==> config.mk <==
export PLATFORM = asap7
export DESIGN_NAME = eco_medidor
export DESIGN_NICKNAME = d
export VERILOG_FILES = /design/src/rtl/eco_medidor.sv
export SDC_FILE = /design/constraint.sdc
export NUM_CORES = 1
export LEC_CHECK = 0
export ABC_AREA = 1
export BUFFER_PORTS_ARGS = -buffer_cell BUFx2_ASAP7_75t_R
export CORE_MARGIN = 0.5
export CORE_UTILIZATION = 65
export CORNER = TC
export DETAILED_ROUTE_END_ITERATION = 7
export GPL_ROUTABILITY_DRIVEN = 0
export PLACE_DENSITY = 0.83
export SYNTH_ARGS = -nofsm -noshare
export SYNTH_HDL_FRONTEND = slang
export SYNTH_SLANG_ARGS = --single-unit
==> constraint.sdc <==
# times in ps, capacitances in fF
create_clock -name clk -period 750 [get_ports clk]
set_clock_uncertainty 15 [all_clocks]
set_input_delay 150 -clock clk [delete_from_list [all_inputs] [get_ports clk]]
set_output_delay 150 -clock clk [all_outputs]
set_load 1 [all_outputs]
==> src/rtl/eco_medidor.sv <==
// Ultrasonic ranging controller: fires a trigger pulse, times the synchronised echo
// high phase and converts it to whole centimetres with a prescaled counter.
module eco_medidor #(
   parameter int TRIG_CYCLES    = 500,
   parameter int CYC_PER_CM     = 2900,
   parameter int TIMEOUT_CYCLES = 1500000,
   parameter int DIST_W         = 9,
   parameter int CNT_W          = 21
) (
   input  logic              clk,
   input  logic              rst,
   input  logic              start,
   input  logic              echo,
   output logic              trig,
   output logic              busy,
   output logic              done,
   output logic              valid,
   output logic              timeout,
   output logic [DIST_W-1:0] distance
);

   localparam logic [2:0] ST_IDLE      = 3'd0;
   localparam logic [2:0] ST_TRIG      = 3'd1;
   localparam logic [2:0] ST_WAIT_RISE = 3'd2;
   localparam logic [2:0] ST_MEASURE   = 3'd3;
   localparam logic [2:0] ST_FINISH    = 3'd4;

   localparam logic [CNT_W-1:0]  TRIG_LAST  = CNT_W'(TRIG_CYCLES - 1);
   localparam logic [CNT_W-1:0]  TMO_LAST   = CNT_W'(TIMEOUT_CYCLES - 1);
   localparam logic [CNT_W-1:0]  PRESC_LAST = CNT_W'(CYC_PER_CM - 1);
   localparam logic [CNT_W-1:0]  CNT_ONE    = CNT_W'(1);
   localparam logic [DIST_W-1:0] CM_ONE     = DIST_W'(1);
   localparam logic [DIST_W-1:0] CM_MAX     = {DIST_W{1'b1}};

   logic [2:0]        state_q, state_d;
   logic [CNT_W-1:0]  cnt_q, cnt_d;
   logic [CNT_W-1:0]  presc_q, presc_d;
   logic [DIST_W-1:0] cm_q, cm_d;
   logic [DIST_W-1:0] distance_q, distance_d;
   logic              trig_q, trig_d;
   logic              busy_q, busy_d;
   logic              done_q, done_d;
   logic              valid_q, valid_d;
   logic              timeout_q, timeout_d;
   logic              echo_m_q, echo_s_q, echo_p_q;

   logic              echo_rise, echo_fall;
   logic [CNT_W-1:0]  presc_nxt;
   logic [DIST_W-1:0] cm_nxt;

   assign echo_rise = echo_s_q & ~echo_p_q;
   assign echo_fall = ~echo_s_q & echo_p_q;

   // The fall cycle still counts as a high cycle, so the result is floor(high/CYC_PER_CM).
   always_comb begin
      presc_nxt = presc_q + CNT_ONE;
      cm_nxt    = cm_q;
      if (presc_q == PRESC_LAST) begin
         presc_nxt = '0;
         cm_nxt    = (cm_q == CM_MAX) ? cm_q : cm_q + CM_ONE;
      end
   end

   // NOTE: every always_comb output gets a default first so no latch is inferred.
   always_comb begin
      state_d    = state_q;
      cnt_d      = cnt_q;
      presc_d    = presc_q;
      cm_d       = cm_q;
      distance_d = distance_q;
      trig_d     = trig_q;
      busy_d     = busy_q;
      done_d     = 1'b0;
      valid_d    = valid_q;
      timeout_d  = timeout_q;

      case (state_q)
         ST_IDLE: begin
            if (start) begin
               state_d = ST_TRIG;
               busy_d  = 1'b1;
               trig_d  = 1'b1;
               cnt_d   = '0;
            end
         end
         ST_TRIG: begin
            if (cnt_q == TRIG_LAST) begin
               state_d = ST_WAIT_RISE;
               trig_d  = 1'b0;
               cnt_d   = '0;
            end else begin
               cnt_d = cnt_q + CNT_ONE;
            end
         end
         ST_WAIT_RISE: begin
            if (echo_rise) begin
               state_d = ST_MEASURE;
               presc_d = '0;
               cm_d    = '0;
               cnt_d   = '0;
            end else if (cnt_q == TMO_LAST) begin
               state_d   = ST_FINISH;
               done_d    = 1'b1;
               valid_d   = 1'b0;
               timeout_d = 1'b1;
            end else begin
               cnt_d = cnt_q + CNT_ONE;
            end
         end
         ST_MEASURE: begin
            presc_d = presc_nxt;
            cm_d    = cm_nxt;
            if (echo_fall) begin
               state_d    = ST_FINISH;
               done_d     = 1'b1;
               valid_d    = 1'b1;
               timeout_d  = 1'b0;
               distance_d = cm_nxt;
            end else if (cnt_q == TMO_LAST) begin
               state_d   = ST_FINISH;
               done_d    = 1'b1;
               valid_d   = 1'b0;
               timeout_d = 1'b1;
            end else begin
               cnt_d = cnt_q + CNT_ONE;
            end
         end
         ST_FINISH: begin
            state_d = ST_IDLE;
            busy_d  = 1'b0;
         end
         default: begin
            state_d = ST_IDLE;
            trig_d  = 1'b0;
            busy_d  = 1'b0;
         end
      endcase
   end

   // NOTE: sequential state uses non-blocking assignments so all flops update together.
   always_ff @(posedge clk or posedge rst) begin
      if (rst) begin
         state_q    <= ST_IDLE;
         cnt_q      <= '0;
         presc_q    <= '0;
         cm_q       <= '0;
         distance_q <= '0;
         trig_q     <= 1'b0;
         busy_q     <= 1'b0;
         done_q     <= 1'b0;
         valid_q    <= 1'b0;
         timeout_q  <= 1'b0;
         echo_m_q   <= 1'b0;
         echo_s_q   <= 1'b0;
         echo_p_q   <= 1'b0;
      end else begin
         state_q    <= state_d;
         cnt_q      <= cnt_d;
         presc_q    <= presc_d;
         cm_q       <= cm_d;
         distance_q <= distance_d;
         trig_q     <= trig_d;
         busy_q     <= busy_d;
         done_q     <= done_d;
         valid_q    <= valid_d;
         timeout_q  <= timeout_d;
         echo_m_q   <= echo;
         echo_s_q   <= echo_m_q;
         echo_p_q   <= echo_s_q;
      end
   end

   assign trig     = trig_q;
   assign busy     = busy_q;
   assign done     = done_q;
   assign valid    = valid_q;
   assign timeout  = timeout_q;
   assign distance = distance_q;

endmodule

== Word level (Yosys, flattened, before mapping) ==
Cells that the tools add are included.

* ROM bits: 0
* Memories kept: 0
* Output and inout port bits: 14
* Latch bits: 0
* Register bits: 71
* Input bits: 4
* Logic and storage cells: 82
* Bits in writable memories: 0

* $add $sub $neg: 3
* Multiply operators: 0
* Equality and inequality tests: 13
* Muxes and demuxes: 35
* Reductions and logical operators: 12
* Bitwise gates (word level): 6
* Order comparisons: 0
* Divide/modulo/power cells: 0
* Shift operators: 0

{| class="wikitable"
|+ Operators by type and width
! operator !! count
|-
| 21-bit two-way mux || 7
|-
| 21-bit one-hot mux with 4 select lines || 1
|-
| 21-bit by 1-bit adder with 21-bit output, second input constant || 2
|-
| 21-bit one-hot mux with 2 select lines || 1
|-
| 9-bit two-way mux || 3
|-
| 21-bit by 12-bit == test with 1-bit output, second input constant || 1
|-
| 21-bit == test, second input constant || 1
|-
| 21-bit by 9-bit == test with 1-bit output, second input constant || 1
|-
| 9-bit one-hot mux with 2 select lines || 1
|-
| 3-bit two-way mux || 5
|-
| 3-bit one-hot mux with 4 select lines || 1
|-
| 1-bit two-way mux || 11
|-
| 2-bit != test, second input constant || 5
|-
| 2-bit AND reduction || 5
|-
| 9-bit by 1-bit adder with 9-bit output, second input constant || 1
|-
| 9-bit == test, second input constant || 1
|-
| 1-bit one-hot mux with 2 select lines || 4
|-
| 3-bit by 2-bit == test with 1-bit output, second input constant || 2
|-
| 3-bit AND reduction || 2
|-
| 3-bit OR reduction || 2
|-
| 1-bit inverter || 4
|-
| 4-bit nonzero test || 1
|-
| 3-bit by 1-bit == test with 1-bit output, second input constant || 1
|-
| 3-bit == test, second input constant || 1
|-
| 4 further kinds || 5
|}

== Logic depth before layout (Yosys ltp) ==
Gate-level depths: netlist of the first run.

* Depth after elaboration: 4
* Depth in mapped cells: 10
* Depth with buffers taken out: 10

== Worst setup path before layout of the first run ==
Ideal clock, no wire load.

* Path type: input -> register
* Start: input port start
* End: register cnt_q[3]
* Buffers on the path: 2
* Data required time: 706.5 ps
* Cell stages on the path: 7
* Path slack: 416.8 ps
* Library setup time: 28.5 ps
* Data arrival time: 289.7 ps
* Cells stage by stage: INVx1 AO21x1 NOR2x2 BUFx3 AND2x4 BUFx6f AOI22x1

* Longest elaborated chain between the ends: 2

{| class="wikitable"
|+ Ends and longest elaborated chain
! element !! RTL line !! source
|-
| start: declaration || 12 || <nowiki>input logic start,</nowiki>
|-
| 2-bit != test (no source line) || -- ||
|-
| 3-bit AND reduction (no source line) || -- ||
|-
| end signal: assignment || 158 || <nowiki>cnt_q <= cnt_d;</nowiki>
|-
| end: declaration || 36 || <nowiki>logic [CNT_W-1:0] cnt_q, cnt_d;</nowiki>
|}

No other way between the ends.
A chain may end at the register's enable or synchronous reset.

== Worst setup path in the final report of the first run ==
* Start: register state_q[1]
* End: register cnt_q[4]

* Longest elaborated chain between the ends: 3
* Elaborated cells between the ends (all ways): 9
* Those cells by class: eq/ne: 5; mux: 1; reduce/logical: 3

{| class="wikitable"
|+ Ends and longest elaborated chain
! element !! RTL line !! source
|-
| start: declaration || 35 || <nowiki>logic [2:0] state_q, state_d;</nowiki>
|-
| start signal: assignment || 157 || <nowiki>state_q <= state_d;</nowiki>
|-
| 3-bit by 2-bit == test with 1-bit output, or another cell as far along || 77 || <nowiki>case (state_q)</nowiki>
|-
| 4-bit nonzero test (no source line) or 2-bit != test (tied branches) || -- ||
|-
| 3-bit AND reduction (no source line) || -- ||
|}

Several ways; a longest one is shown, not always the timed one.

==> impl_metrics.yaml, run 1 <==
worst_hold_path:
  hold_start: "echo_m_q"
  min_path_cells: 1
  min_path_type: "flop to flop"
  hold_end: "echo_s_q"
floorplanning:
  die-area_um2: 132.8
  die_w_um: 11.53
  core_area_um2: 107.5
  initial_core_util_pct: 67.00
  ioPinCount: 18
  dieHeight_um: 11.53
  rows: 38
run:
  cap_violations: 0
clock_network:
  clk_pin_slew_ps: 39
  numCtsBuffers: 9
  htreeDepth: 3
  clockRootBuffer: "BUFx2"
  holdBufCountCts: 0
  post-cts-setup-buffers: 0
  cts.repair.resized: 0
  clk_latency_ps: 68
  clk_path_buf_depth: 2
  cts_tree: "done"
  cts_sinks: 71
critical_path:
  crit_top_cell: "INVx2"
  cp_slowest_cell: "DFFASRHQNx1"
  timing.rr.end: "cnt_q[4]"
  crit_arrival_ps: 510
  crit_chain: "INVx2 > NAND2x2 > NOR2x2 > NAND2x2 > INVx2 > NOR2x2 > INVx2 > AOI21x1 > INVx1 > OAI22x1"
  r2r_start: "state_q[1]"
  r2r_cells: 10
  worstPathMaxFanout: 17
  path_class: "flop to flop"
  rrSetupSlack_ps: 272
  worstPathRequired_ps: 783
  critPathBufInv: 4
  start_kind: "flop"
  cpPeakStageDelay_ps: 84
  critPathTopFamily: "simple AND/OR/NAND/NOR gates"
  worst_setup_path_end_kind: "flop"
route:
  antenna_left: 0
  dr.pass1.iters: 4
  drc: 0
  wl_per_cell_um: 1.698
  drt_wl_total_um: 1202
  vias_per_cell: 6.718
  first_iter_violations: 80
  num_vias: 4756
pwr:
  leakagePower_nw: 62.37
  irDropWorstVdd_v: 0.0007922
  cellPowerDensity_mw_per_mm2: 1689
final_layout:
  finalCoreUtilization_pct: 73.20
  drive_gt1_share_pct: 19.62
  syn_to_final_growth_pct: 9.252
  diodes: 0
  nFillCells: 594
  nets: 631
global_route:
  grt_pass1_wl_um: 1983
  grt-ovfl-total: 0
  grt_pass1_vias: 4223
  grt_usage_pct: 11.43
  grt_start_max_net_pins: 72
sta:
  rsz0062_at_grt: "no"
  worst_pin_slew_ps: 221.1
  max_freq_mhz: 2094
  setup_viol: 0
  min_period_ps: 477.5
  finalCritPeriodShare_pct: 63.67
  max_slew_margin_pct: 30.90
  slew_violations: 0
  hold_viol_final: 0
  setup_tns_ps: 0
logic_synthesis:
  synthArstFlopShare_pct: 100.0
  syn_area_um2: 72.01
  synth.area.top_cells: "DFFASRHQNx1 (37%), NAND2x1 (8.9%), NOR2x1 (8.3%), OAI21x1 (6.0%), AOI21x1 (4.5%)"
  ys_ff_latch: 71
  avgSynthCellArea_um2: 0.1329
  seq_area_frac_synth_pct: 37.38
  netlist_top_cells_count: "INVx1 (73), NAND2x1 (73), DFFASRHQNx1 (71)"
  synthFlopType: "DFFASRHQNx1"
  synth_top_area_share_pct: 37.38
  synth_cells: 542
  yosysWarnings: 1
  synth_cell_types: 39
  synth_top_area_cell: "DFFASRHQNx1"
status:
  status: "complete, no violations"
place:
  dpl.hpwl_um: 922
  numPortBuffers: 17
==> stage by stage <==
stage	hold WS, ps	instances	area [µm²]	worst slack [ps]	total power (W)
6_report	22.27	708	78.67	272.5	0.0001329
5_1_grt	25.66	708	78.67	254.6	0.0001373
4_1_cts	24.27	708	78.67	275.7	0.0001331
3_5_place_dp	32.49	692	77.43	275.5	0.00007470
3_3_place_gp	31.89	692	77.43	285.9	0.00007464
2_1_floorplan	31.63	612	75.07	401.7	0.00007381
==> state kept, by name, indices dropped and copies added, names as in the netlist <==
signal / flops
cm_q: 9
state_q: 3
trig: 1
echo_p_q: 1
busy: 1
done: 1
echo_m_q: 1
timeout: 1
valid: 1
echo_s_q: 1
distance: 9
cnt_q: 21
presc_q: 21
==> worst reg2reg max path, stage by stage (launching register included) <==
cell	delay, ps
DFFASRHQNx1	84
INVx2	17
NAND2x2	21
NOR2x2	36
NAND2x2	50
INVx2	51
NOR2x2	53
INVx2	59
AOI21x1	36
INVx1	22
OAI22x1	15
==> worst max path at each step <==
stage / start / slack [ps] / endpoint / depth (start not counted)
final: state_q[1] / 272 / cnt_q[4] / 10
after global routing: state_q[1] / 255 / cnt_q[4] / 10
after CTS: state_q[1] / 276 / cnt_q[4] / 10
after detailed placement: state_q[1] / 276 / cnt_q[0] / 10
after global placement: state_q[1] / 286 / cnt_q[0] / 10
after floorplan: rst / 402 / busy / 1
==> layout make-up <==
cell class                      instances  area (µm²)  area share [%]
Clock buffer                            9      0.6561          0.8340
Clock inverter                          7      0.5832          0.7413
Inverter                               79       3.572           4.540
Multi-Input combinational cell        377       40.30           51.22
Sequential cell                        71       26.91           34.21
Tap cell                               76       2.216           2.817
Tie cell                               71       3.106           3.947
Timing Repair Buffer                   18       1.327           1.686
==> cell families (layout without fill, tap and decap cells) <==
group / after synthesis / after routing / synth area share [%]
simple gates: 258 / 258 / 35.90
compound gates: 107 / 107 / 17.39
buf+inv: 93 / 113 / 6.601
flops: 71 / 71 / 37.38
xor+xnor: 12 / 12 / 2.673
other cells: 1 / 71 / 0.06074
==> report_power, final <==
part           switching, W   total [W]  internal, W  leakage [nW]
Sequential      0.000000161   0.0000664    0.0000663          10.8
Clock             0.0000441   0.0000607    0.0000166          1.28
Combinational    0.00000527  0.00000576  0.000000445          50.3
Total             0.0000495    0.000133    0.0000833          62.4
==> layout by cell type (no fill, tap or decap), types with 8 or more instances in the layout <==
master,Yosys,routed
NAND2x1,73,73
INVx1,73,72
DFFASRHQNx1,71,71
TIEHIx1,1,71
NOR2x1,68,68
OAI21x1,37,37
AND2x2,36,36
AOI21x1,28,28
BUFx2,10,26
AND3x1,22,22
NAND3x1,18,18
OA21x2,13,13
NOR3x1,10,10
XOR2x2,9,9
AO21x1,9,9
AOI22x1,8,8
==> routing by layer <==
layer	GRT usage, %	wire (µm)	vias up
M7	0	0	-
M6	0	0	0
M5	1.980	11	0
M4	2.544	111	17
M3	21.43	581	238
M2	30.59	498	2665
M1	-	-	1836
Power figures use the tool's default switching activity.
==> inputs of run 2 (changes only) <==
--- a/config.mk
+++ b/config.mk
@@ -8,11 +8,11 @@
 export ABC_AREA = 1
 export BUFFER_PORTS_ARGS = -buffer_cell BUFx2_ASAP7_75t_R
 export CORE_MARGIN = 0.5
-export CORE_UTILIZATION = 65
+export CORE_UTILIZATION = 57
 export CORNER = TC
 export DETAILED_ROUTE_END_ITERATION = 7
 export GPL_ROUTABILITY_DRIVEN = 0
-export PLACE_DENSITY = 0.83
+export PLACE_DENSITY = 0.77
 export SYNTH_ARGS = -nofsm -noshare
 export SYNTH_HDL_FRONTEND = slang
 export SYNTH_SLANG_ARGS = --single-unit
==> constraint.sdc (replaced) <==
# times in ps, capacitances in fF
create_clock -name clk -period 430 [get_ports clk]
set_clock_uncertainty 15 [all_clocks]
set_input_delay 86 -clock clk [delete_from_list [all_inputs] [get_ports clk]]
set_output_delay 86 -clock clk [all_outputs]
set_load 1 [all_outputs]
==> run 2 against run 1 <==
  * Routed wire length up 2.8%
  * Sequential cell count unchanged
  * Final cell count up 1.4%
  * Total power up 93%
  * Critical endpoint is now cnt_q[0]
  * Largest cell class unchanged
  * Largest power group is now the clock network
==> impl_metrics.yaml, run 2 (synthesis gave the netlist of run 1 again) <==
critical_path:
  cp-endpoint: "cnt_q[0]"
  cpPeakStageDelay_ps: 83
  start_kind: "flop"
  crit_chain: "NAND2x2 > NOR2x2 > NAND2x2 > INVx2 > NOR2x2 > INVx2 > AOI21x1 > INVx1 > AOI22x1"
  rrSetupSlack_ps: 35
  path_class: "flop to flop"
  worstPathMaxFanout: 17
  critPathBufInv: 3
  r2r_cells: 9
  cp-startpoint: "state_q[2]"
  worst-path-stages: 9
  timing.rr.end: "cnt_q[0]"
  critPathTopFamily: "simple AND/OR/NAND/NOR gates"
  crit_arrival_ps: 424
  worst_setup_path_end_kind: "flop"
  worstPathRequired_ps: 460
  r2r_start: "state_q[2]"
  cp_slowest_cell: "DFFASRHQNx1"
route:
  drc: 0
  antenna_left: 0
  num_vias: 4785
  drt_wl_total_um: 1236
  wl_per_cell_um: 1.721
  wl_m3_um: 603
  drt-m2-wl_um: 501
  dr.pass1.iters: 2
  vias_per_cell: 6.664
  wl_m4_um: 112
  first_iter_violations: 87
global_route:
  grt_pass1_wl_um: 2083
  grt_usage_pct: 10.86
  grt_start_max_net_pins: 72
  grt_pass1_vias: 4462
  grt-ovfl-total: 0
pwr:
  cellPowerDensity_mw_per_mm2: 3219
  leakagePower_nw: 63.73
  irDropWorstVdd_v: 0.002281
floorplanning:
  rows: 41
  core_area_um2: 123.7
  initial_core_util_pct: 58.20
  die-area_um2: 149.8
  die_w_um: 12.24
  dieHeight_um: 12.24
  ioPinCount: 18
final_layout:
  nets: 635
  layout.cells.most_common: "NAND2x1"
  diodes: 0
  layout_common_cells: "NAND2x1 (73), INVx1 (72), DFFASRHQNx1 (71), TIEHIx1 (71), NOR2x1 (68)"
  reg_top3: "cnt_q: 21 flops, presc_q: 21 flops"
  drive_gt1_share_pct: 20.13
  nFillCells: 705
  syn_to_final_growth_pct: 10.53
worst_hold_path:
  min_path_type: "primary input to flop"
  min_path_cells: 2
sta:
  max_freq_mhz: 2533
  worst_pin_slew_ps: 222.3
  rsz0062_at_grt: "no"
  setup_tns_ps: 0
  slew_violations: 0
  setup_viol: 0
  max_slew_margin_pct: 30.52
  finalCritPeriodShare_pct: 91.79
  setup_slack_ps: 35.28
  min_period_ps: 394.7
  hold_viol_final: 0
place:
  dpl.hpwl_um: 936.3
  numPortBuffers: 17
  pre_cts_slack_ps: 33.01
clock_network:
  htreeDepth: 3
  cts_sinks: 71
  clk_latency_ps: 64
  numCtsBuffers: 9
  clockRootBuffer: "BUFx4"
  cts_tree: "done"
  clk_pin_slew_ps: 24
  clk_path_buf_depth: 2
  cts.repair.resized: 0
run:
  cap_violations: 0
status:
  status: "complete, no violations"
-- run 2: cell types whose count changed in the layout (fill, tap and decap cells not counted) --
cell and change:
BUFx4 +9, BUFx2 -8, BUFx3 +3, BUFx8 +2, INVx3 -1, INVx4 +1
INVx5 -1, INVx6 -1
-- run 2: worst min path at each step --
stage	from	endpoint	slack, ps
after global placement	echo_m_q	echo_s_q	33
after global routing	echo	echo_m_q	16
after CTS	echo	echo_m_q	3
after detailed placement	echo_m_q	echo_s_q	34
after floorplan	echo_m_q	echo_s_q	32
final	echo	echo_m_q	22
-- run 2: final cells by class --
type                    count  area, µm²  area share, %
clock buffers              11      1.268          1.594
clock inverters             5     0.3791         0.4763
inverters                  79      3.572          4.488
multi-input cells         377      40.30          50.63
flip-flops and latches     71      26.91          33.82
well taps                  82      2.391          3.004
tie cells                  71      3.106          3.902
repair buffers             22      1.662          2.088
-- run 2: repair_timing --
item                      CTS  global route
setup buffers               0             0
hold endpoints to repair    0             1
hold buffers                0             1
-- run 2: report_power, final --
group	total, W	internal, W	switching (W)
Combinational	0.0000102	0.000000891	0.00000923
Clock	0.000129	0.0000578	0.0000716
Sequential	0.000117	0.000116	0.000000274
Total	0.000256	0.000175	0.0000811
-- run 2: per-layer routing --
metal	vias up	global-route usage (%)	share of wire (%)
M1	1844	-	-
M2	2668	27.34	41
M3	254	21.10	49
M4	19	2.221	9.1
M5	0	2.847	1.5
M6	0	0	0
M7	-	0	0
-- run 2: per-stage QoR --
stage / utilization (%) / hold slack (ps) / cell area (µm²) / power [W] / std cells
4_1_cts: 64.26 / 2.953 / 79.52 / 0.0002573 / 717
2_1_floorplan: - / 31.63 / 75.07 / 0.0001287 / 612
3_3_place_gp: 62.93 / 33.12 / 77.87 / 0.0001303 / 701
3_5_place_dp: 62.93 / 34.16 / 77.87 / 0.0001303 / 701
6_report: 64.32 / 22.32 / 79.59 / 0.0002562 / 718
5_1_grt: 64.32 / 15.94 / 79.59 / 0.0002661 / 718
==> inputs of run 3 (changes only) <==
==> config.mk (replaced) <==
export PLATFORM = asap7
export DESIGN_NAME = eco_medidor
export DESIGN_NICKNAME = d
export VERILOG_FILES = /design/src/rtl/eco_medidor.sv
export SDC_FILE = /design/constraint.sdc
export NUM_CORES = 1
export LEC_CHECK = 0
export ABC_AREA = 0
export BUFFER_PORTS_ARGS = -buffer_cell BUFx2_ASAP7_75t_R
export CORE_MARGIN = 0.5
export CORE_UTILIZATION = 56
export CORNER = TC
export DETAILED_ROUTE_END_ITERATION = 7
export GPL_ROUTABILITY_DRIVEN = 0
export PLACE_DENSITY = 0.76
export SYNTH_ARGS = -nofsm -noshare
export SYNTH_HDL_FRONTEND = slang
export SYNTH_SLANG_ARGS = --single-unit
==> run 3 against run 2 <==
  * Cell area down 15%
  * Critical endpoint is now presc_q[16]
  * Routed wire length down 14%
  * Die area down 15%
  * Sequential share of layout area up 6.1 points
  * Clock power up 4%
  * Largest power group is now combinational logic
  * Final cell count down 17%
  * Critical path type unchanged
  * Combinational power rose to 20 times the previous value
==> impl_metrics.yaml, run 3 <==
route:
  highest_layer: "M5"
  drc: 0
  dr.pass1.iters: 2
  drt-m2-wl_um: 411
  vias_per_cell: 7.297
  wl_m4_um: 113
  antenna_left: 0
  wl_per_cell_um: 1.790
  first_iter_violations: 102
  drt_wl_total_um: 1065
  wl_m3_um: 523
  num_vias: 4342
place:
  dp_cells: 578
  dpl.hpwl_um: 777.4
  pre_cts_slack_ps: 47.83
  numPortBuffers: 17
logic_synthesis:
  avgSynthCellArea_um2: 0.1408
  netlist_top_cells_count: "DFFASRHQNx1 (71), INVx1 (50), AO21x1 (38)"
  synthArstFlopShare_pct: 100.0
  synth_top_area_share_pct: 45.41
  ys_ff_latch: 71
  synth_cell_types: 32
  seq_area_frac_synth_pct: 45.41
  synth.area.top_cells: "DFFASRHQNx1 (45%), AO21x1 (5.6%), AND3x1 (4.0%), NAND2x1 (3.8%), INVx1 (3.7%)"
  synth_top_area_cell: "DFFASRHQNx1"
  yosysMostFrequentCell: "DFFASRHQNx1"
  yosysWarnings: 1
  syn_area_um2: 59.27
  synth_cells: 421
  synthFlopType: "DFFASRHQNx1"
final_layout:
  layout_common_cells: "DFFASRHQNx1 (71), TIEHIx1 (71), INVx1 (49)"
  regArea_um2: 26.91
  nFillCells: 556
  multiInputGateArea_um2: 29.16
  final_cell_count_no_fill: 595
  syn_to_final_growth_pct: 13.78
  drive_gt1_share_pct: 20.54
  diodes: 0
  reg_top3: "cnt_q: 21 flops, presc_q: 21 flops"
  nets: 520
global_route:
  grt_start_max_net_pins: 44
  grt_pass1_wl_um: 1715
  grt_pass1_vias: 3767
  grt_usage_pct: 10.58
  grt-ovfl-total: 0
critical_path:
  critPathBufInv: 0
  cp_slowest_cell: "DFFASRHQNx1"
  r2r_cells: 6
  crit_arrival_ps: 424
  worst_setup_path_end_kind: "flop"
  cpPeakStageDelay_ps: 81
  crit_top_cell: "OR5x1"
  worstPathRequired_ps: 464
  crit_chain: "OR5x1 > OR3x1 > OR5x1 > OR4x1 > XOR2x2 > AND2x2"
  worstPathMaxFanout: 6
  critPathTopFamily: "simple AND/OR/NAND/NOR gates"
  start_kind: "flop"
  path_class: "flop to flop"
  worst-path-stages: 6
sta:
  rsz0062_at_grt: "no"
  finalCritPeriodShare_pct: 90.74
  slew_violations: 0
  max_freq_mhz: 2563
  setup_slack_ps: 39.82
  setup_viol: 0
  hold_viol_final: 0
  worst_pin_slew_ps: 127.7
  setup_tns_ps: 0
  min_period_ps: 390.2
  max_slew_margin_pct: 60.09
worst_hold_path:
  min_path_cells: 2
  min_path_type: "primary input to flop"
clock_network:
  htreeDepth: 3
  cts_tree: "done"
  clk_latency_ps: 65
  numCtsBuffers: 9
  clockRootBuffer: "BUFx2"
  clk_pin_slew_ps: 35
  cts_sinks: 71
  clk_path_buf_depth: 2
pwr:
  leakagePower_nw: 47.80
  irDropWorstVdd_v: 0.003776
  cellPowerDensity_mw_per_mm2: 7569
floorplanning:
  die-area_um2: 127.4
  dieHeight_um: 11.29
  die_w_um: 11.29
  core_area_um2: 102.0
  ioPinCount: 18
  initial_core_util_pct: 58.13
  rows: 37
run:
  cap_violations: 0
status:
  status: "complete, no violations"
-- run 3: cell families after synthesis --
family,after synthesis,share of synthesized area [%]
xor gates and xnor gates,12,3.247
AOI/OAI and AO/OA,97,17.76
buffers and inverters,63,5.314
DFF,71,45.41
other,1,0.07380
and+or+nand+nor,177,28.19
-- run 3: metrics by stage --
step           instance area (µm²)  utilization [%]  power (W)  hold WS, ps
6_report                     67.43            66.14  0.0005104        17.18
5_1_grt                      67.43            66.14  0.0005277        10.87
4_1_cts                      67.36            66.07  0.0005081       0.1901
3_5_place_dp                 65.62            64.36  0.0003779        32.54
3_3_place_gp                 65.62            64.36  0.0003749        32.67
2_1_floorplan                62.33                -  0.0003464        31.63
-- run 3: metal layers --
layer,track usage [%],vias up
M1,-,1612
M7,0,-
M4,2.036,18
M2,26.69,2418
M5,2.842,0
M6,0,0
M3,20.60,294
-- run 3: final cells by class --
class / instances / area share (%)
Tie cell: 71 / 4.605
Tap cell: 74 / 3.200
Clock buffer: 15 / 2.465
Timing Repair Buffer: 27 / 3.200
Sequential cell: 71 / 39.91
Clock inverter: 1 / 0.1081
Inverter: 50 / 3.265
Multi-Input combinational cell: 286 / 43.24
-- run 3: where the power goes --
| group | total (W) | switching (W) | leakage (nW) | internal (W) |
|---|---|---|---|---|
| Clock | 0.000134 | 0.0000677 | 2.09 | 0.0000667 |
| Combinational | 0.000207 | 0.000119 | 35.2 | 0.0000881 |
| Sequential | 0.000169 | 0.0000183 | 10.5 | 0.000150 |
-- run 3: final timing paths --
kind | from | to | slack [ps]
min | echo | echo_m_q | 17
min reg2reg | echo_m_q | echo_s_q | 29
max | presc_q[5] | presc_q[16] | 40
max reg2reg | presc_q[5] | presc_q[16] | 40
max in group asynchronous | rst | cm_q[7] | 266
min in group asynchronous | rst | echo_m_q | 29
-- run 3: repair_timing --
item / 4_1_cts / 5_1_grt
hold endpoints to repair: 0 / 1
hold buffers: 0 / 1
resized for setup: 0 / 0
setup buffers: 0 / 0
endpoints found under the setup margin: 0 / 0
